[src/rtl/hilbert_pkg.sv]
// Shared defaults and the capture state type for the FFT frame capture block.
package hilbert_pkg;
  localparam int total_bits = 32;
  localparam int N          = 32;
  localparam int idx_w      = $clog2(N);

  typedef enum logic [1:0] {
    IDLE    = 2'd0,
    CAPTURE = 2'd1,
    DRAIN   = 2'd2
  } state_t;
endpackage

[src/rtl/frame_buf_ram.sv]
// Simple dual-port frame buffer: one write port and one registered read port on CLK.
module frame_buf_ram #(
  parameter int W      = 64,
  parameter int DEPTH  = 32,
  localparam int AW    = $clog2(DEPTH)
) (
  input  logic          CLK,
  input  logic          RST_N,
  input  logic          wr_en,
  input  logic [AW-1:0] wr_addr,
  input  logic [W-1:0]  wr_data,
  input  logic          rd_en,
  input  logic [AW-1:0] rd_addr,
  output logic [W-1:0]  rd_data
);
  logic [W-1:0] mem [DEPTH];

  // NOTE: the storage array has no reset; only the read register does, so the
  // readout comes up as zero while the array maps onto plain RAM.
  always_ff @(posedge CLK) begin
    if (wr_en) mem[wr_addr] <= wr_data;
  end

  always_ff @(posedge CLK or negedge RST_N) begin
    if (!RST_N)     rd_data <= '0;
    else if (rd_en) rd_data <= mem[rd_addr];
  end
endmodule

[src/rtl/fft_frame_capture.sv]
// Captures one transform output frame and streams it out in bin order over valid/ready.
// Define FRAME_PEAK_EN to add PEAK_IDX/PEAK_VALID (bin with largest |re|+|im|).
module fft_frame_capture
  import hilbert_pkg::*;
#(
  parameter int total_bits = hilbert_pkg::total_bits,
  parameter int N          = hilbert_pkg::N,
  localparam int IW        = $clog2(N)
) (
  input  logic                  CLK,
  input  logic                  RST_N,
  input  logic                  ED,
  input  logic                  RDY,
  input  logic [total_bits-1:0] DIReal,
  input  logic [total_bits-1:0] DIImag,
  output logic                  M_VALID,
  input  logic                  M_READY,
  output logic [total_bits-1:0] M_REAL,
  output logic [total_bits-1:0] M_IMAG,
  output logic [IW-1:0]         M_INDEX,
  output logic                  M_LAST,
  output logic                  BUSY,
  output logic [7:0]            DROP_CNT
`ifdef FRAME_PEAK_EN
  ,
  output logic [IW-1:0]         PEAK_IDX,
  output logic                  PEAK_VALID
`endif
);
  state_t                  state, state_nxt;
  logic [IW-1:0]           wr_idx;
  logic                    drain_wait;
  logic                    wr_en, rd_en;
  logic [IW-1:0]           wr_addr, rd_addr;
  logic [2*total_bits-1:0] rd_data;
  logic                    last_xfer;

  assign M_LAST    = M_VALID && (M_INDEX == IW'(N - 1));
  assign last_xfer = M_VALID && M_READY && M_LAST;
  assign BUSY      = (state != IDLE);
  assign M_REAL    = rd_data[2*total_bits-1:total_bits];
  assign M_IMAG    = rd_data[total_bits-1:0];

  frame_buf_ram #(.W(2*total_bits), .DEPTH(N)) u_buf (
    .CLK     (CLK),
    .RST_N   (RST_N),
    .wr_en   (wr_en),
    .wr_addr (wr_addr),
    .wr_data ({DIReal, DIImag}),
    .rd_en   (rd_en),
    .rd_addr (rd_addr),
    .rd_data (rd_data)
  );

  // NOTE: the state register uses non-blocking assignments so every flop samples
  // pre-edge values; the next-state logic below is purely combinational.
  always_ff @(posedge CLK or negedge RST_N) begin
    if (!RST_N) state <= IDLE;
    else        state <= state_nxt;
  end

  // NOTE: every output of this block gets a default first so no path leaves a
  // value unassigned and infers a latch.
  always_comb begin
    state_nxt = state;
    wr_en     = 1'b0;
    wr_addr   = wr_idx;
    rd_en     = 1'b0;
    rd_addr   = '0;
    case (state)
      IDLE: begin
        if (ED && RDY) begin
          wr_en     = 1'b1;
          wr_addr   = '0;
          state_nxt = CAPTURE;
        end
      end
      CAPTURE: begin
        if (ED) begin
          wr_en = 1'b1;
          if (RDY)                          wr_addr   = '0;
          else if (wr_idx == IW'(N - 1))    state_nxt = DRAIN;
        end
      end
      DRAIN: begin
        // One idle cycle after the final write, then keep the read register
        // refilled whenever the presented sample is empty or being taken.
        if (!drain_wait && (!M_VALID || (M_READY && !M_LAST))) begin
          rd_en   = 1'b1;
          rd_addr = M_VALID ? M_INDEX + 1'b1 : '0;
        end
        if (last_xfer) state_nxt = IDLE;
      end
      default: state_nxt = IDLE;
    endcase
  end

  always_ff @(posedge CLK or negedge RST_N) begin
    if (!RST_N) begin
      wr_idx     <= '0;
      drain_wait <= 1'b0;
      M_VALID    <= 1'b0;
      M_INDEX    <= '0;
      DROP_CNT   <= '0;
    end else begin
      // Wraps to zero after index N-1, ready for the next frame.
      if (wr_en) wr_idx <= wr_addr + 1'b1;
      drain_wait <= (state == CAPTURE) && (state_nxt == DRAIN);
      if (rd_en) begin
        M_VALID <= 1'b1;
        M_INDEX <= rd_addr;
      end else if (state == DRAIN && last_xfer) begin
        M_VALID <= 1'b0;
        M_INDEX <= '0;
      end
      if (state == DRAIN && ED && RDY && DROP_CNT != 8'hFF)
        DROP_CNT <= DROP_CNT + 1'b1;
    end
  end

`ifdef FRAME_PEAK_EN
  logic [total_bits:0]   re_ext, im_ext, re_abs, im_abs;
  logic [total_bits+1:0] mag, peak_mag;

  // One extra bit keeps the magnitude of the most negative sample exact.
  always_comb begin
    re_ext = {DIReal[total_bits-1], DIReal};
    im_ext = {DIImag[total_bits-1], DIImag};
    re_abs = re_ext[total_bits] ? (~re_ext + 1'b1) : re_ext;
    im_abs = im_ext[total_bits] ? (~im_ext + 1'b1) : im_ext;
    mag    = {1'b0, re_abs} + {1'b0, im_abs};
  end

  always_ff @(posedge CLK or negedge RST_N) begin
    if (!RST_N) begin
      peak_mag   <= '0;
      PEAK_IDX   <= '0;
      PEAK_VALID <= 1'b0;
    end else begin
      if (wr_en) begin
        if (wr_addr == '0) begin
          peak_mag <= mag;
          PEAK_IDX <= '0;
        end else if (mag > peak_mag) begin
          peak_mag <= mag;
          PEAK_IDX <= wr_addr;
        end
      end
      if (rd_en && !M_VALID)                PEAK_VALID <= 1'b1;
      else if (state == DRAIN && last_xfer) PEAK_VALID <= 1'b0;
    end
  end
`endif
endmodule

[config.mk]
export PLATFORM = asap7
export DESIGN_NAME = fft_frame_capture
export DESIGN_NICKNAME = d
export VERILOG_FILES = /design/src/rtl/hilbert_pkg.sv /design/src/rtl/frame_buf_ram.sv /design/src/rtl/fft_frame_capture.sv
export SDC_FILE = /design/constraint.sdc
export NUM_CORES = 2
export LEC_CHECK = 0
export BUFFER_PORTS_ARGS = -buffer_cell BUFx3_ASAP7_75t_R
export CAP_MARGIN = 40
export CORE_ASPECT_RATIO = 1.2
export CORE_MARGIN = 0.5
export CORE_UTILIZATION = 68
export CORNER = TC
export DETAILED_ROUTE_END_ITERATION = 12
export PLACE_DENSITY_LB_ADDON = 0.05
export SLEW_MARGIN = 20
export SYNTH_ARGS = -nofsm -noshare
export SYNTH_HDL_FRONTEND = slang
export SYNTH_SLANG_ARGS = --single-unit
[constraint.sdc]
# times in ps, capacitances in fF
create_clock -name CLK -period 570 [get_ports CLK]
set_input_delay 28.5 -clock CLK [delete_from_list [all_inputs] [get_ports CLK]]
set_output_delay 28.5 -clock CLK [all_outputs]
set_load 5 [all_outputs]
==> flow_summary.yaml <==
power_and_ir_drop:
  p_leak_nw: 1440
  p_per_area_nw_per_um2: 9530
  power.internal_mw: 10.7
  power_mw: 14.1
  vdd_drop_max_mv: 5.66
  clkPwrFrac_pct: 27.5
  p_sw_share_pct: 24.2
  p_sw_mw: 3.40
  seqPwrFrac_pct: 50.7
  power_frac_comb_pct: 21.8
die:
  coreArea_um2: 2080
  fp.dieArea_um2: 2180
  start_util_pct: 68.3
  die_x_um: 42.8
  io_pins: 149
  row_count: 185
  die_y_um: 51.1
detailed_routing:
  drt_wl_total_um: 34200
  dr_total_vias: 95300
  dr.pass1.iters: 5
  route.detailed.drc: 0
  ant_nets: 0
  vias_per_cell: 8.71
  drt-initial-drc-count: 2594
  routedWlPerCell_um: 3.13
logic_synthesis:
  synth_seq_area_share_pct: 44.3
  synth_cells: 10800
  synth_ff_type: "DFFHQNx1"
  yosysWarnings: 1
  synth_common_cells: "2315 x AO21x1, 2073 x NOR2x1, 2048 x DFFHQNx1"
  syn_avg_cell_area_um2: 0.132
  synth_cell_types: 37
  synth_area_um2: 1420
  ys_ff_latch: 2134
  async_reset_ff_share_pct: 4.03
  ys_top_cells_by_area: "DFFHQNx1 42%, AO21x1 14%, NOR2x1 13%"
  synth_comb_area_leader: "compound AO/OA/AOI/OAI gates"
  yosys.area.top_type_share_pct: 42.0
  synth-simple-area-share_pct: 24.7
  yosys.area_share.adder_pct: 0
  synth_xor_area_share_pct: 0.0902
  yosysTopAreaCell: "DFFHQNx1"
  synth_most_common_cell: "AO21x1"
  synth_compound_area_share_pct: 25.0
layout:
  post-route-util_pct: 70.9
  area_growth_pct: 3.74
  nFillCells: 10400
  nets: 10400
  drive_above_1_share_pct: 28.2
  diodes: 0
  seqCellArea_um2: 630
  multiInputGateArea_um2: 708
setup_path:
  crit_path_start: "M_INDEX[1]"
  r2r-start: "M_INDEX[1]"
  r2r-end: "u_buf.rd_data[63]"
  critPathKind: "reg -> reg"
  endpoint_kind: "flip-flop"
  worstPathArrival_ps: 608
  crit_required_ps: 650
  endpoint: "u_buf.rd_data[63]"
  rrSetupSlack_ps: 43
  reg2reg_depth: 9
  cp-start-kind: "flip-flop"
  critPathMaxFanout: 75
timing:
  fin_tns_setup_ps: 0
  finClkSkew_ps: 14.0
  drv_slew: 0
  fmax_mhz: 1900
  fin_hold_ws_ps: 15.7
  slew_headroom_pct: 23.5
  period_share_pct: 92.5
  layout_setup_ws_ps: 42.8
  timing.final.crit_period_ps: 527
  setup_viol: 0
  tightest_slew_ps: 245
  rsz0062_at_grt: "false"
  finalHoldViolations: 0
grt:
  grt_pass1_wl_um: 50200
  overflow: 0
  grt_start_max_net_pins: 95
  track_usage_pct: 18.3
  grt_pass1_vias: 85200
min_path:
  hold_path.class: "in -> async"
clock_network:
  cts_buffer_depth: 3
  cts_tree: "built"
  cts_setup_buffers: 0
  cts_root_buffer: "BUFx16f"
  clkTransAtPathRegs_ps: 21
  cts_sinks: 2134
  clk_latency_ps: 110
  cts_buffers: 107
  htreeDepth: 3
placed_design:
  gp_congestion: 0.580
  hpwl_um: 19300
  io_buffers: 148
  dp_worst_setup_slack_ps: 84.3
run_status:
  status: "finished clean"
job:
  drv_cap: 0
==> area by class of cell <==
type / instances / share of cell area (%)
multi-input combinational: 7434 / 48.0
sequential: 2134 / 42.7
clock buffer: 177 / 4.00
timing repair buffer: 517 / 3.72
tap: 463 / 0.915
inverter: 97 / 0.292
tie: 86 / 0.255
clock inverter: 24 / 0.174
==> worst min path at each step <==
stage / startpoint / end / slack [ps]
5_1_grt: DIReal[12] / u_buf.mem[9][44] / 13
3_3_place_gp: RST_N / u_buf.rd_data[52] / 42
3_5_place_dp: RST_N / u_buf.rd_data[52] / 43
2_1_floorplan: RST_N / DROP_CNT[0] / 7
4_1_cts: DIReal[5] / u_buf.mem[6][37] / 0.6
6_report: RST_N / u_buf.rd_data[52] / 16
==> critical path, cell delays in order (launching register included) <==
cell         delay [ps]
DFFASRHQNx1          92
OR4x1                35
OR3x1                43
INVx5                17
OR3x2                58
BUFx24               41
OA211x2              83
OR3x1                33
AOI21x1              15
AO221x1              32
==> timing repair <==
item | 4_1_cts | 5_1_grt
gates resized for setup | 0 | 0
endpoints found under the setup margin | 0 | 0
hold buffers | 145 | 0
hold endpoints to repair | 2111 | 0
==> power groups by stage <==
stage / Sequential, mW / Clock, mW / Combinational (mW)
after floorplan: 7.20 / 0 / 2.84
after global placement: 7.26 / 0 / 2.97
after detailed placement: 7.28 / 0 / 3.01
after CTS: 7.13 / 3.87 / 3.05
after global routing: 7.17 / 3.99 / 3.20
final: 7.12 / 3.87 / 3.06
==> logic make-up (layout without fill, tap and decap cells) <==
| kind of cell | after synthesis | in the layout |
|---|---|---|
| buf+inv | 1184 | 815 |
| xor+xnor | 8 | 8 |
| flops | 2134 | 2134 |
| other cells | 1 | 86 |
| compound gates | 3470 | 3470 |
| simple gates | 3956 | 3956 |
==> state kept, by name, indices dropped and copies added (netlist names) <==
register	cells
M_VALID	1
M_INDEX	5
DROP_CNT	8
u_buf.rd_data	64
u_buf.mem	2048
drain_wait	1
state	2
wr_idx	5
==> through the flow <==
stage | instances | cell area [µm²]
2_1_floorplan | 10800 | 1430
3_3_place_gp | 10600 | 1400
3_5_place_dp | 10600 | 1400
4_1_cts | 10900 | 1470
5_1_grt | 10900 | 1480
6_report | 10900 | 1480
==> routing by layer <==
layer / wire length, µm / global-route usage, %
M4: 4380 / 3.40
M3: 17600 / 40.5
M5: 766 / 2.94
M7: 0 / 0
M6: 8 / 0
M2: 11400 / 41.5
==> placed cells by master, fill, tap and decap left out, types with 12 or more instances in the layout <==
cell type       n
AND2x2       1072
AND3x1         77
AO21x1       2315
AO221x1        62
AO31x2         64
AOI211x1       66
AOI21x1       128
BUFx10         41
BUFx16f        12
BUFx2         166
BUFx24        119
BUFx3         238
BUFx4f         20
BUFx6f         96
DFFASRHQNx1    86
DFFHQNx1     2048
INVx1          95
INVx3          16
NAND2x1       143
NOR2x1       2073
NOR3x1         62
OA211x2       384
OA21x2        179
OA22x2        174
OA33x2         83
OAI21x1        13
OR2x2         259
OR3x1         248
OR4x1          14
TIEHIx1        86
Note: power is estimated with default switching activity, not from simulation.
